### config.mk
export PLATFORM = asap7
export DESIGN_NAME = multicycle_ctrl
export DESIGN_NICKNAME = d
export VERILOG_FILES = /design/src/rtl/ctrl_pkg.sv /design/src/rtl/ctrl_decode.sv /design/src/rtl/multicycle_ctrl.sv
export SDC_FILE = /design/constraint.sdc
export NUM_CORES = 1
export LEC_CHECK = 0
export BUFFER_PORTS_ARGS = -buffer_cell BUFx4_ASAP7_75t_R
export CAP_MARGIN = 20
export CORE_ASPECT_RATIO = 1.2
export CORE_MARGIN = 0.75
export CORE_UTILIZATION = 49
export CORNER = BC
export DETAILED_ROUTE_END_ITERATION = 16
export GPL_TIMING_DRIVEN = 0
export PLACE_DENSITY_LB_ADDON = 0.12
export SLEW_MARGIN = 20
export SYNTH_ARGS = -nofsm -noshare
export SYNTH_HDL_FRONTEND = slang
export SYNTH_SLANG_ARGS = --single-unit
### constraint.sdc
# times in ps, capacitances in fF
create_clock -name clk -period 170 [get_ports clk]
set_clock_uncertainty 5 [all_clocks]
set_input_delay 17 -clock clk [delete_from_list [all_inputs] [get_ports clk]]
set_output_delay 17 -clock clk [all_outputs]
set_load 0.5 [all_outputs]
### src/rtl/ctrl_pkg.sv
// ctrl_pkg: shared definitions for the multicycle controller.
//   - opcode constants (instr[MCODEBITS-1 -: 3])
//   - ALUOp encodings
//   - controller state enum
//   - is_load helper
package ctrl_pkg;

    localparam logic [2:0] OP_ADD   = 3'b000;
    localparam logic [2:0] OP_LSH   = 3'b001;
    localparam logic [2:0] OP_RSH   = 3'b010;
    localparam logic [2:0] OP_NAND  = 3'b011;
    localparam logic [2:0] OP_SUB   = 3'b100;
    localparam logic [2:0] OP_LOAD  = 3'b101;
    localparam logic [2:0] OP_STORE = 3'b110;
    localparam logic [2:0] OP_BRI   = 3'b111;

    // ALU encodings mirror the opcode for register-register ops; add doubles as
    // the address/immediate pass-through.
    localparam logic [2:0] ALU_ADD  = 3'b000;
    localparam logic [2:0] ALU_LSH  = 3'b001;
    localparam logic [2:0] ALU_RSH  = 3'b010;
    localparam logic [2:0] ALU_NAND = 3'b011;
    localparam logic [2:0] ALU_SUB  = 3'b100;

    typedef enum logic [1:0] {
        IDLE = 2'b00,
        EXEC = 2'b01,
        MEM  = 2'b10,
        WB   = 2'b11
    } state_t;

    function automatic logic is_load(input logic [2:0] op);
        return (op == OP_LOAD);
    endfunction

endpackage

### src/rtl/ctrl_decode.sv
// ctrl_decode: pure combinational map from (state, ir fields, zero) to the
// datapath control outputs.
// Ports:
//   i_state    current controller state
//   i_opcode   ir opcode field
//   i_imm      ir[5] (addi vs branch select for opcode 111)
//   i_how      ir[4:3] branch target select
//   i_zero     ALU zero flag (only consulted for a branch in EXEC)
//   o_*        control outputs, all 0 outside the states that drive them
module ctrl_decode
    import ctrl_pkg::*;
#(
    parameter int OPWIDTH = 3
) (
    input  state_t             i_state,
    input  logic [2:0]         i_opcode,
    input  logic               i_imm,
    input  logic [1:0]         i_how,
    input  logic               i_zero,
    output logic               o_branch,
    output logic               o_memtoreg,
    output logic               o_memwrite,
    output logic               o_alusrc,
    output logic               o_regwrite,
    output logic [1:0]         o_how_high,
    output logic [OPWIDTH-1:0] o_aluop,
    output logic               o_sc_en,
    output logic               o_sc_clr,
    output logic               o_pc_en
);

    // Control decode: everything defaults low, each state raises only its own pulses.
    always_comb begin
        o_branch   = 1'b0;
        o_memtoreg = 1'b0;
        o_memwrite = 1'b0;
        o_alusrc   = 1'b0;
        o_regwrite = 1'b0;
        o_how_high = 2'b00;
        o_aluop    = '0;
        o_sc_en    = 1'b0;
        o_sc_clr   = 1'b0;
        o_pc_en    = 1'b0;
        case (i_state)
            EXEC: begin
                case (i_opcode)
                    OP_ADD, OP_NAND, OP_SUB: begin
                        if (i_opcode == OP_ADD) begin
                            o_aluop = OPWIDTH'(ALU_ADD);
                        end else if (i_opcode == OP_NAND) begin
                            o_aluop = OPWIDTH'(ALU_NAND);
                        end else begin
                            o_aluop = OPWIDTH'(ALU_SUB);
                        end
                        o_regwrite = 1'b1;
                        o_sc_clr   = 1'b1;
                        o_pc_en    = 1'b1;
                    end
                    OP_LSH, OP_RSH: begin
                        if (i_opcode == OP_LSH) begin
                            o_aluop = OPWIDTH'(ALU_LSH);
                        end else begin
                            o_aluop = OPWIDTH'(ALU_RSH);
                        end
                        o_regwrite = 1'b1;
                        o_sc_en    = 1'b1;
                        o_pc_en    = 1'b1;
                    end
                    OP_LOAD: begin
                        // Address computation only; commit happens in WB.
                        o_aluop = OPWIDTH'(ALU_ADD);
                    end
                    OP_STORE: begin
                        o_memwrite = 1'b1;
                        o_sc_clr   = 1'b1;
                        o_pc_en    = 1'b1;
                    end
                    OP_BRI: begin
                        if (i_imm) begin
                            o_aluop    = OPWIDTH'(ALU_ADD);
                            o_alusrc   = 1'b1;
                            o_regwrite = 1'b1;
                        end else begin
                            // Branch taken when the compared values differ.
                            o_branch   = ~i_zero;
                            o_how_high = i_how;
                        end
                        o_sc_clr = 1'b1;
                        o_pc_en  = 1'b1;
                    end
                    default: begin
                        o_aluop = '0;
                    end
                endcase
            end
            MEM: begin
                o_memtoreg = is_load(i_opcode);
            end
            WB: begin
                o_memtoreg = 1'b1;
                o_regwrite = 1'b1;
                o_sc_clr   = 1'b1;
                o_pc_en    = 1'b1;
            end
            default: begin
                o_pc_en = 1'b0;
            end
        endcase
    end

endmodule

### src/rtl/multicycle_ctrl.sv
// multicycle_ctrl: sequenced control unit for the 9-bit-instruction processor.
// Accepts one instruction per valid/ready handshake (only in IDLE), executes
// it in EXEC, and for loads waits MEM_LAT cycles in MEM before a WB commit.
// Optional feature macro: MULTICYCLE_CTRL_PERF_EN adds perf_instr (pc_en
// pulse count) and perf_stall (MEM cycle count), both 32-bit wrapping.
// Ports:
//   clk, reset_n           clock, async active-low reset
//   instr_valid/instr      fetch handshake and instruction
//   instr_ready, busy      IDLE / not-IDLE status
//   zero                   ALU zero flag, used by branches in EXEC
//   Branch..pc_en          datapath control outputs (from ctrl_decode)
module multicycle_ctrl
    import ctrl_pkg::*;
#(
    parameter int MCODEBITS = 9,
    parameter int OPWIDTH   = 3,
    parameter int MEM_LAT   = 2
) (
    input  logic                 clk,
    input  logic                 reset_n,
    input  logic                 instr_valid,
    input  logic [MCODEBITS-1:0] instr,
    output logic                 instr_ready,
    input  logic                 zero,
    output logic                 Branch,
    output logic                 MemtoReg,
    output logic                 MemWrite,
    output logic                 ALUSrc,
    output logic                 RegWrite,
    output logic [1:0]           how_high,
    output logic [OPWIDTH-1:0]   ALUOp,
    output logic                 sc_en,
    output logic                 sc_clr,
    output logic                 pc_en,
    output logic                 busy
`ifdef MULTICYCLE_CTRL_PERF_EN
    ,
    output logic [31:0]          perf_instr,
    output logic [31:0]          perf_stall
`endif
);

    localparam int CNT_W = $clog2(MEM_LAT + 1);
    localparam logic [CNT_W-1:0] CNT_LAST = CNT_W'(MEM_LAT - 1);
    localparam logic [CNT_W-1:0] CNT_MAX  = {CNT_W{1'b1}};

    state_t                r_state;
    logic [MCODEBITS-1:0]  r_ir;
    logic [CNT_W-1:0]      r_cnt;
    logic [2:0]            w_opcode;
    logic                  w_unused_ir;

    assign w_opcode    = r_ir[MCODEBITS-1 -: 3];
    assign w_unused_ir = ^r_ir;
    assign instr_ready = (r_state == IDLE);
    assign busy        = (r_state != IDLE);

    // State register, instruction register and memory wait counter.
    always_ff @(posedge clk or negedge reset_n) begin
        if (!reset_n) begin
            r_state <= IDLE;
            r_ir    <= '0;
            r_cnt   <= '0;
        end else begin
            case (r_state)
                IDLE: begin
                    if (instr_valid) begin
                        r_ir    <= instr;
                        r_state <= EXEC;
                    end else begin
                        r_state <= IDLE;
                    end
                end
                EXEC: begin
                    if (is_load(w_opcode)) begin
                        r_cnt   <= '0;
                        r_state <= MEM;
                    end else begin
                        r_state <= IDLE;
                    end
                end
                MEM: begin
                    if (r_cnt == CNT_LAST) begin
                        r_state <= WB;
                    end else begin
                        r_state <= MEM;
                    end
                    // Saturating count so a stray extra cycle can never wrap back to 0.
                    if (r_cnt != CNT_MAX) begin
                        r_cnt <= r_cnt + CNT_W'(1);
                    end else begin
                        r_cnt <= r_cnt;
                    end
                end
                WB: begin
                    r_state <= IDLE;
                end
                default: begin
                    r_state <= IDLE;
                end
            endcase
        end
    end

    ctrl_decode #(
        .OPWIDTH (OPWIDTH)
    ) u_decode (
        .i_state    (r_state),
        .i_opcode   (w_opcode),
        .i_imm      (r_ir[5]),
        .i_how      (r_ir[4:3]),
        .i_zero     (zero),
        .o_branch   (Branch),
        .o_memtoreg (MemtoReg),
        .o_memwrite (MemWrite),
        .o_alusrc   (ALUSrc),
        .o_regwrite (RegWrite),
        .o_how_high (how_high),
        .o_aluop    (ALUOp),
        .o_sc_en    (sc_en),
        .o_sc_clr   (sc_clr),
        .o_pc_en    (pc_en)
    );

`ifdef MULTICYCLE_CTRL_PERF_EN
    logic [31:0] r_perf_instr;
    logic [31:0] r_perf_stall;

    // Performance counters: committed instructions and memory wait cycles.
    always_ff @(posedge clk or negedge reset_n) begin
        if (!reset_n) begin
            r_perf_instr <= 32'd0;
            r_perf_stall <= 32'd0;
        end else begin
            if (pc_en) begin
                r_perf_instr <= r_perf_instr + 32'd1;
            end else begin
                r_perf_instr <= r_perf_instr;
            end
            if (r_state == MEM) begin
                r_perf_stall <= r_perf_stall + 32'd1;
            end else begin
                r_perf_stall <= r_perf_stall;
            end
        end
    end

    assign perf_instr = r_perf_instr;
    assign perf_stall = r_perf_stall;
`endif

endmodule

# [Word level (Yosys, flattened, before mapping)]
# Index checks and enable logic that the tools add are counted.
# Widths: inputs -> output; s select.
[word_totals] latchBits=0 word_cells=62 ff_bits=13 mem_bits_ro=0 mem_bits_rw=0 in_bits=13 n_memories=0
[classes] eq_ne=14 n_shift=0 bitwise_logic=1 order_cmp=0 reduce_logical=11 n_mul=0 n_div=0 addsub=1 n_mux=32
[op_table] cell="$mux 1" count=14
[op_table] cell="$mux 2" count=7
[op_table] cell="$eq 3x3->1 const B" count=4
[op_table] cell="$pmux 1 s2" count=5
[op_table] cell="$reduce_or 5->1" count=2
[op_table] cell="$mux 3" count=3
[op_table] cell="$pmux 2 s4" count=1
[op_table] cell="$reduce_or 7->1" count=1
[op_table] cell="$eq 3x2->1 const B" count=2
[op_table] cell="$ne 2x2->1 const B" count=3
[op_table] cell="$pmux 3 s2" count=1
[op_table] cell="$eq 2x1->1 const B" count=2
[op_table] cell="$eq 2x2->1 const B" count=2
[op_table] cell="$pmux 2 s2" count=1
[op_table] cell="$reduce_bool 2->1" count=2
[op_table] cell="$eq 3x1->1 const B" count=1
[op_table] cell="$logic_not 3->1" count=1
[op_table] cell="$reduce_and 3->1" count=1
[op_table] cell="$reduce_or 3->1" count=1
[op_table] cell="$add 2x1->2 const B" count=1
[op_table] cell="$logic_not 2->1" count=1
[op_table] cell="$reduce_and 2->1" count=1
[op_table] cell="$reduce_or 2->1" count=1
[op_table] cell="$not 1->1" count=1

# [Logic depth before layout (Yosys ltp)]
# Gate-level depths: netlist (run 1).
[depth] ltp_word=5 ltp_mapped=5 ltp_nobuf=3

# [By module]
# From an unflattened synthesis (run 1), not the netlist that was laid out.
[hier_totals] hier_cells=81 area_unflattened_um2=10.512
[modules_own_cells] module="multicycle_ctrl" cells_each=48 instances=1 seq_area_each_um2=3.791 area_per_inst_um2=7.100
[modules_own_cells] module="ctrl_decode" cells_each=33 instances=1 seq_area_each_um2=0.000 area_per_inst_um2=3.412

# [Worst setup path before layout (run 1)]
# No wires, ideal clock.
[synth_timing] kind="reg2out" start="reg r_state[1]" end="out Branch" setup_slack_ps=24.3 arrival_ps=123.7 n_path_buf=1 stages_incl_launch_ff=5 path_cell_list="DFFASRHQNx1 -> BUFx4f -> INVx2 -> OR5x1 -> NOR2x1"
[synth_via] elab_chain_cells=2
[synth_rtl] item="from (decl)" line_no="multicycle_ctrl.sv:47" source="state_t r_state;"
[synth_rtl] item="from (signal assigned)" line_no="multicycle_ctrl.sv:61" source="r_state <= IDLE;"
[synth_rtl] item="from (signal assigned)" line_no="multicycle_ctrl.sv:69" source="r_state <= EXEC;"
[synth_rtl] item="from (signal assigned)" line_no="multicycle_ctrl.sv:71" source="r_state <= IDLE;"
[synth_rtl] item="$eq 2x1->1" line_no="ctrl_decode.sv:44" source="case (i_state)"
[synth_rtl] item="$mux 1" line_no="ctrl_decode.sv:44"
[synth_rtl] item="to (decl)" line_no="multicycle_ctrl.sv:25" source="output logic Branch,"
# Every way passes these cells.

# [Worst setup path after layout (run 1)]
[layout_timing] start="reg r_state[1]" end="out how_high[1]"
[layout_via] elab_chain_cells=2
[layout_rtl] item="$eq 2x1->1" line_no="ctrl_decode.sv:44"
[layout_rtl] item="$mux 2" line_no="ctrl_decode.sv:44"
[layout_rtl] item="to (decl)" line_no="multicycle_ctrl.sv:30" source="output logic [1:0] how_high,"
# Every way passes these cells.

==> results of run 1 <==
layout make-up:
class	instances	share of cell area
Timing Repair Buffer	40	0.2574
Tie cell	10	0.02788
Buffer	4	0.03532
Tap cell	34	0.06320
Multi-Input combinational cell	50	0.3309
Clock buffer	3	0.01394
Sequential cell	10	0.2416
Inverter	8	0.02974
report_power, final:
part / total, mW / switching [mW] / leakage (nW) / internal [mW]
Combinational: 0.502 / 0.213 / 8.42 / 0.289
Clock: 0.0515 / 0.0277 / 0.130 / 0.0238
Sequential: 0.177 / 0.0333 / 1.16 / 0.144
sequential cells by signal (all words and copies together), names as in the netlist:
| register | count |
|---|---|
| r_cnt | 2 |
| r_state | 2 |
| r_ir | 6 |
per-layer routing:
metal  part of all wire  vias up  track usage
M1                    -      338            -
M3                 0.53       61       0.1410
M5                0.039        0      0.03708
M2                 0.33      468       0.1503
M7                    0        -            0
M6                    0        0            0
M4                 0.10       16      0.02842
through the flow:
stage          hold slack, ps  setup slack, ps  setup TNS, ps  power [mW]  cell area [um2]
6_report               0.9616           -18.22         -145.8      0.7302            15.69
4_1_cts                0.8066           -22.16         -209.4      0.6874            14.97
3_5_place_dp            20.47          -0.9024         -1.796      0.5613            13.53
5_1_grt                0.3579           -25.30         -224.7      0.7592            15.69
2_1_floorplan          -4.904            24.33              0      0.4652            10.09
3_3_place_gp            20.06         -0.06622       -0.06622      0.5577            13.53
cell families (layout without fill, tap and decap cells):
kind of cell    after synthesis  after routing  synth area share
simple gates                 37             37            0.3639
buf+inv                      14             55            0.1053
compound gates               12             12            0.1188
flops                        10             10            0.3910
other cells                   1             10          0.004511
xor+xnor                      1              1           0.01654
Yosys cell counts:
| cell | instances |
|---|---|
| NOR2x1 | 12 |
| DFFASRHQNx1 | 10 |
| AND3x1 | 8 |
| AO21x1 | 8 |
| INVx1 | 7 |
| AND2x2 | 4 |
| AND4x1 | 4 |
| BUFx4f | 3 |
| OA21x2 | 3 |
| NAND2x1 | 2 |
| OR3x1 | 2 |
| AND3x4 | 1 |
| BUFx2 | 1 |
| BUFx3 | 1 |
| BUFx6f | 1 |
| INVx2 | 1 |
| NOR3x1 | 1 |
| OAI22x1 | 1 |
| OR2x2 | 1 |
| OR4x1 | 1 |
| OR5x1 | 1 |
| TIEHIx1 | 1 |
| XOR2x2 | 1 |
what timing repair did:
action | CTS | global route
hold endpoints to repair | 10 | 2
hold buffers | 2 | 2
pin swaps | 3 | 8
endpoints found under the setup margin | 13 | 13
gates resized for setup | 13 | 13
setup buffers | 6 | 6
worst paths after layout:
kind,startpoint,to,slack [ps]
hold reg to reg,r_cnt[1]$_DFFE_PN0P_,r_cnt[1]$_DFFE_PN0P_,39
min in group asynchronous,reset_n,r_ir[3]$_DFFE_PN0P_,10
setup / recovery,r_state[1]$_DFF_PN0_,how_high[1],-18
setup reg to reg,r_ir[6]$_DFFE_PN0P_,r_state[1]$_DFF_PN0_,14
max in group asynchronous,reset_n,r_state[0]$_DFF_PN0_,139
hold / removal,instr[3],r_ir[3]$_DFFE_PN0P_,1
==> reports/metrics.yaml, run 1 <==
path_class: "flop to output pin"
min_period_ps: 188.2
grt_use_total: 0.07226
finalWorstSetupSlack_ps: -18.22
dp_cells: 142
crit_family: "simple AND/OR/NAND/NOR gates"
syn_to_final_growth_pct: 61.80
grt_pass1_wl_um: 320
syn_area_um2: 9.696
violations: "setup timing"
clkLatencyLatePin_ps: 28
wl_um: 207
finalHoldViolCount: 0
nets: 140
coreArea_um2: 18.59
critPathArrivalTime_ps: 166
synth_top_area_share: 0.3910
synthCells: 75
max_cap_viol_count: 0
slew_headroom: 0.8983
end_kind: "output pin"
m3_wirelength_um: 109
cpPeakStageDelay_ps: 45
vias: 883
final_cell_mix: "BUFx4 (17), NOR2x1 (11), DFFASRHQNx1 (10), TIEHIx1 (10), BUFx3 (10)"
die_y_um: 6.372
place_hpwl_um: 130.3
die_x_um: 5.560
clkSinkCount: 10
grt_pass1_vias: 794
rr_worst_depth: 5
htreeDepth: 1
cp_data_required_time_ps: 148
finish.utilization: 0.8439
yosys_register_bits: 10
whs_path_depth: 2
cts_buffers: 3
cp_num_cells: 5
cts_tree: "done"
wire_per_inst_um: 1.302
cp_slowest_cell: "DFFASRHQNx1"
crit_buf_inv: 3
synth_top_area_cell: "DFFASRHQNx1"
yosys-top-cells-area: "DFFASRHQNx1 (39%), NOR2x1 (11%), AND3x1 (7.2%)"
dr_wl_m4_um: 21
n_antenna_cell: 0
grt.overflow.total: 0
initial_core_util: 0.5216
drt_iter0_drc: 8
num-fill-cells: 90
setup_violations: 13
path_clk_slew_ps: 13
max_freq_mhz: 5313
cp-start-kind: "flop"
ys_warn_count: 1
syn_area_per_cell_um2: 0.1293
routedLengthm2_um: 68
port-buffer-count: 24
rows: 17
slew_violations: 0
clk_path_buf_depth: 2
cp_max_fo: 6
worstMarginPinSlew_ps: 32.54
firstDrtPassIters: 2
via_per_inst: 5.553
multi_input_area_um2: 5.190
dieArea_um2: 35.43
final_cells: 159
final_common_cell: "BUFx4"
irDropWorstVdd_v: 0.01464
leakage_nw: 9.705
cts_root_buffer: "BUFx2"
ys_seq_area_frac: 0.3910
p_per_area_nw_per_um2: 46550
yosysUniqueCellTypes: 23
ant_nets: 0
place.gp.congestion: 0.5078
crit_chain: "BUFx6f -> INVx5 -> OR5x1 -> NOR2x1 -> BUFx4f"
drc: 0
seqCellArea_um2: 3.791
grt_setup_unrepaired: "yes"
ios: 28
grt_max_degree: 11
drive_gt1_frac: 0.5120
outcome: "finished, violations left"
period_share: 1.107
hold_class: "primary input to flop"
(Power assumes the default switching activity.)
==> inputs of run 2 (changes only) <==
Settings changed: CORE_UTILIZATION 49 to 50, SYNTH_HIERARCHICAL set to 1, SYNTH_MINIMUM_KEEP_SIZE set to 0.
==> reports/metrics.yaml, run 2 <==
syn_to_final_growth_pct: 58.39
clkLatencyLatePin_ps: 29  # about the same
drt_iter0_drc: 7  # -1
htreeDepth: 1  # unchanged
path_clk_slew_ps: 14  # about the same
min_period_ps: 184.6  # -3.627 ps
wire_per_inst_um: 1.196  # -8.1%
max_cap_viol_count: 0  # unchanged
cts_buffers: 3  # unchanged
synth_top_area_cell: "DFFASRHQNx1"
syn_area_per_cell_um2: 0.1298  # +0.39%
final_common_cell: "BUFx4"
synth_common_cells: "INVx1 (15), AND2x2 (11), DFFASRHQNx1 (10)"
tns_ps: -123.5  # +22.36 ps
rows: 18  # +1
clk_path_buf_depth: 2  # unchanged
nets: 147  # +5.0%
clkSinkCount: 10  # unchanged
die_y_um: 6.522  # +2.4%
ios: 28  # unchanged
place.gp.congestion: 0.4869  # -4.1%
whs_path_depth: 2  # unchanged
ys_seq_area_frac: 0.3606  # -0.03037
ys_warn_count: 33  # +32
initial_core_util: 0.5202  # -0.001381
regMostFlops: "r_ir"
p_per_area_nw_per_um2: 49450  # +6.2%
grt_pass1_wl_um: 323  # +0.94%
final_cell_mix: "BUFx4 (13), BUFx3 (11), AND2x2 (10), DFFASRHQNx1 (10), TIEHIx1 (10)"
syn_area_um2: 10.51  # +8.4%
finish.utilization: 0.8240  # -0.01997
cpPeakStageDelay_ps: 46  # about the same
cp_data_required_time_ps: 148  # about the same
leakage_nw: 10.77  # +11%
grt.overflow.total: 0  # unchanged
end_kind: "output pin"
r2r_start: "r_state[1]$_DFF_PN0_"
synthCells: 81  # +8.0%
yosys_register_bits: 10  # unchanged
outcome: "finished, violations left"
top_regs: "r_ir x6, r_cnt x2, r_state x2"
whs_ps: 1.329  # +0.3671 ps
grt_use_total: 0.07262  # +0.0003602
violations: "setup timing"
crit_chain: "INVx3 -> AND2x4 -> AND5x2 -> AND2x4 -> BUFx6f"
wl_um: 201  # -2.9%
slew_headroom: 0.8881  # -0.01019
setup_violations: 12  # -1
cp_common_cell: "AND2x4"
grt_pass1_vias: 836  # +5.3%
grt_setup_unrepaired: "yes"
yosysUniqueCellTypes: 26  # +13%
r2r_slack_ps: 12  # -2 ps
dp_cells: 150  # +5.6%
grt_max_degree: 11  # unchanged
worstMarginPinSlew_ps: 35.80  # +3.262 ps
die_x_um: 5.685  # +2.2%
place_hpwl_um: 138.2  # +6.1%
max_freq_mhz: 5417  # +2.0%
synth_flop_cell: "DFFASRHQNx1"
drc: 0  # unchanged
synth_async_sr_flop_share: 1.000  # unchanged
critPathArrivalTime_ps: 163  # -4 ps
final_cells: 168  # +5.7%
synth_top_area_share: 0.3606  # -0.03037
largest_reg_flops: 6  # unchanged
synth.most_common_cell: "INVx1"
cts_root_buffer: "BUFx2"
finalHoldViolCount: 0  # unchanged
slew_violations: 0  # unchanged
r2r-end: "r_ir[8]$_DFFE_PN0P_"
min_from: "instr[5]"
path_class: "flop to output pin"
firstDrtPassIters: 2  # unchanged
drive_gt1_frac: 0.6288  # +0.1168
vias: 858  # -2.8%
rr_worst_depth: 5  # unchanged
via_per_inst: 5.107  # -8.0%
cp_max_fo: 9  # +3
min_to: "r_ir[5]$_DFFE_PN0P_"
period_share: 1.086  # -0.02134
port-buffer-count: 24  # unchanged
n_antenna_cell: 0  # unchanged
cts_tree: "done"
coreArea_um2: 20.21  # +8.7%
irDropWorstVdd_v: 0.01517  # +3.6%
cp_slowest_cell: "DFFASRHQNx1"
ant_nets: 0  # unchanged
hold_class: "primary input to flop"
cp-start-kind: "flop"
finalWorstSetupSlack_ps: -14.59  # +3.627 ps
yosys-top-cells-area: "DFFASRHQNx1 (36%), AND2x2 (9.2%), INVx1 (6.2%)"
dieArea_um2: 37.08  # +4.7%
[run 2: cell count changes after synthesis, sizes merged, moves of 2 or more]
cell / before / now
AND4: 4 / 2
AO21: 8 / 4
AND3: 9 / 7
INV: 8 / 17
AND2: 4 / 15
BUF: 6 / 4
NOR2: 12 / 1
OA21: 3 / 6
[run 2: critical path: cells and delay by family (launching register included)]
| kind | cells | cell delay [ps] |
|---|---|---|
| DFF | 1 | 46 |
| and+or+nand+nor | 3 | 59 |
| buffers and inverters | 2 | 26 |
[run 2: worst max-delay path by stage]
stage,start,slack [ps],endpoint
floorplan,r_ir[6]$_DFFE_PN0P_,20,Branch
finish,r_ir[7]$_DFFE_PN0P_,-15,how_high[1]
detailed placement,r_ir[6]$_DFFE_PN0P_,-0.7,Branch
global route,r_ir[7]$_DFFE_PN0P_,-19,Branch
global placement,r_ir[6]$_DFFE_PN0P_,-0.4,how_high[1]
CTS,r_ir[6]$_DFFE_PN0P_,-23,pc_en
[run 2: through the flow]
step / cell area [um2] / worst slack [ps] / power [mW]
after global placement: 14.41 / -0.3959 / 0.6324
after detailed placement: 14.41 / -0.7029 / 0.6363
final: 16.65 / -14.59 / 0.8234
after global routing: 16.65 / -19.08 / 0.8534
after floorplan: 10.91 / 19.77 / 0.5306
after CTS: 16.13 / -22.55 / 0.7887
[run 2: final cells by class]
cell class / count / area, um2
Tap cell: 36 / 1.050
Buffer: 2 / 0.2916
Inverter: 17 / 1.094
Timing Repair Buffer: 41 / 4.345
Clock buffer: 3 / 0.2187
Fill cell: 96 / 3.558
Sequential cell: 10 / 3.791
Tie cell: 10 / 0.4374
Multi-Input combinational cell: 49 / 5.424
[run 2: power by group]
group	internal, mW	switching, mW	total, mW
registers	0.150	0.0225	0.173
clock network	0.0238	0.0286	0.0524
logic	0.344	0.254	0.598
[run 2: cell families (layout without fill, tap and decap cells)]
logic type	count (synthesis)	count (layout)	synth area share
buffers and inverters	21	63	0.1304
xor gates and xnor gates	1	1	0.01526
DFF	10	10	0.3606
and+or+nand+nor	34	34	0.3426
AOI/OAI and AO/OA	14	14	0.1470
other	1	10	0.004161
[run 2: repair_timing]
action                     4_1_cts  5_1_grt
hold endpoints to repair        10        1
setup buffers                    9        5
resized for setup               23       14
hold buffers                     2        1
pin swaps                        7        8
setup endpoints to repair       13       13
[run 2: metal layers]
metal  wire length [um]  GRT usage  vias up
M5                   12    0.04479        0
M1                    -          -      354
M2                   68     0.1452      435
M3                  102     0.1394       53
M7                    0          0        -
M4                   17    0.02911       16
M6                    0          0        0
==> inputs of run 3 (changes only) <==
Settings changed: HOLD_SLACK_MARGIN set to 8.0, PLACE_DENSITY set to 0.89, PLACE_DENSITY_LB_ADDON 0.12 to not set, SKIP_LAST_GASP set to 1.
==> reports/metrics.yaml, run 3 (synthesized netlist as in run 2, its figures left out) <==
final_area_um2: 17.90  # +7.5%
cp-start-kind: "flop"
die_y_um: 6.522  # unchanged
top_regs: "r_ir x6, r_cnt x2, r_state x2"
cp_max_fo: 6  # -3
clkSinkCount: 10  # unchanged
via_per_inst: 5.547  # +8.6%
wire_per_inst_um: 1.480  # +24%
nets: 158  # +7.5%
max_freq_mhz: 5280  # -2.5%
setup_violations: 14  # +2
clkLatencyLatePin_ps: 28  # about the same
slew_headroom: 0.8891  # +0.0009380
min_period_ps: 189.4  # +4.812 ps
initial_core_util: 0.5202  # unchanged
drc: 0  # unchanged
period_share: 1.114  # +0.02830
place.gp.congestion: 0.4790  # -1.6%
crit_buf_inv: 3  # +1
grt_pass1_vias: 963  # +15%
wl_um: 265  # +32%
firstDrtPassIters: 3  # +1
final_cells: 179  # +6.5%
max_cap_viol_count: 0  # unchanged
clk_path_buf_depth: 2  # unchanged
dr_wl_m4_um: 22  # +29%
dieArea_um2: 37.08  # unchanged
ios: 28  # unchanged
routedLengthm2_um: 79  # +16%
drt_iter0_drc: 14  # +7
slew_violations: 0  # unchanged
regMostFlops: "r_ir"
m3_wirelength_um: 151  # +48%
cpPeakStageDelay_ps: 43  # -3 ps
cp_data_required_time_ps: 148  # about the same
outcome: "finished, violations left"
finalHoldViolCount: 0  # unchanged
ant_nets: 0  # unchanged
port-buffer-count: 24  # unchanged
cts_buffers: 3  # unchanged
path_clk_slew_ps: 13  # about the same
end_kind: "output pin"
cp_slowest_cell: "DFFASRHQNx1"
finalWorstSetupSlack_ps: -19.40  # -4.812 ps
dp_cells: 150  # unchanged
cts_root_buffer: "BUFx2"
crit_chain: "INVx2 -> BUFx3 -> NOR2x2 -> OR4x1 -> AND2x2 -> BUFx4f"
grt.overflow.total: 0  # unchanged
grt_max_degree: 11  # unchanged
grt_pass1_wl_um: 402  # +24%
p_per_area_nw_per_um2: 51760  # +4.7%
crit_family: "simple AND/OR/NAND/NOR gates"
largest_reg_flops: 6  # unchanged
syn_to_final_growth_pct: 70.32
post_dp_cell_area_um2: 14.41  # unchanged
path_class: "flop to output pin"
place_hpwl_um: 152.7  # +10%
grt_use_total: 0.09170  # +0.01908
final_cell_mix: "BUFx6f (15), BUFx4 (15), BUFx3 (13)"
grt_setup_unrepaired: "yes"
num-fill-cells: 61  # -36%
n_antenna_cell: 0  # unchanged
vias: 993  # +16%
critPathArrivalTime_ps: 167  # +5 ps
r2r_slack_ps: -4  # -16 ps
htreeDepth: 1  # unchanged
worstMarginPinSlew_ps: 35.50  # -0.3003 ps
cts_tree: "done"
coreArea_um2: 20.21  # unchanged
irDropWorstVdd_v: 0.01917  # +26%
violations: "setup timing"
whs_ps: 9.848  # +8.519 ps
rows: 18  # unchanged
drive_gt1_frac: 0.6713  # +0.04254
hold_class: "primary input to asynchronous set/reset pin"
die_x_um: 5.685  # unchanged
dpl_worst_slack_ps: -3.598  # -2.896 ps
leakage_nw: 11.79  # +9.5%
[run 3: worst reg2reg max path, delay by kind of cell, from the launching register on]
| family | cells | stage delay [ps] |
|---|---|---|
| buffers and inverters | 5 | 60 |
| AOI/OAI and AO/OA | 1 | 28 |
| DFF | 1 | 43 |
| and+or+nand+nor | 1 | 35 |
[run 3: where the power goes]
| part | switching (mW) | internal (mW) |
|---|---|---|
| Sequential | 0.0232 | 0.150 |
| Combinational | 0.289 | 0.414 |
| Clock | 0.0274 | 0.0237 |
[run 3: stage by stage]
step           utilization  total power, mW  setup TNS, ps
3_5_place_dp        0.7128           0.6389         -10.64
6_report            0.8860           0.9267         -152.9
2_1_floorplan            -           0.5306              0
5_1_grt             0.8860           0.9568         -212.1
3_3_place_gp        0.7128           0.6319         -4.628
4_1_cts             0.8413           0.8389         -119.2
[run 3: worst paths after layout]
kind / start / to / cells past startpoint
max: r_ir[7]$_DFFE_PN0P_ / RegWrite / 6
min: reset_n / r_cnt[0]$_DFFE_PN0P_ / 3
max reg2reg: r_state[1]$_DFF_PN0_ / r_cnt[0]$_DFFE_PN0P_ / 7
min reg2reg: r_cnt[0]$_DFFE_PN0P_ / r_cnt[0]$_DFFE_PN0P_ / 1
max in group asynchronous: reset_n / r_ir[7]$_DFFE_PN0P_ / 3
min in group clk: instr[3] / r_ir[3]$_DFFE_PN0P_ / 3
[run 3: repair_timing]
action                                  CTS  global route
endpoints found under the setup margin   13            18
gates resized for setup                  29            16
hold buffers                              6             0
endpoints found under the hold margin    14             0
setup buffers                            17             5
pin swaps                                10             8
[run 3: layout make-up]
type,instances,area [um2],share of cell area
Tie cell,10,0.4374,0.02443
Timing Repair Buffer,52,5.584,0.3119
Sequential cell,10,3.791,0.2117
Buffer,2,0.2916,0.01629
Clock buffer,3,0.2187,0.01222
Multi-Input combinational cell,49,5.438,0.3037
Tap cell,36,1.050,0.05863
Inverter,17,1.094,0.06108
[run 3: routing by layer]
layer,part of all wire,GRT usage,vias up
M6,0,0,0
M5,0.042,0.04479,0
M1,-,-,376
M4,0.083,0.01646,20
M2,0.30,0.1719,526
M7,0,0,-
M3,0.57,0.2078,71
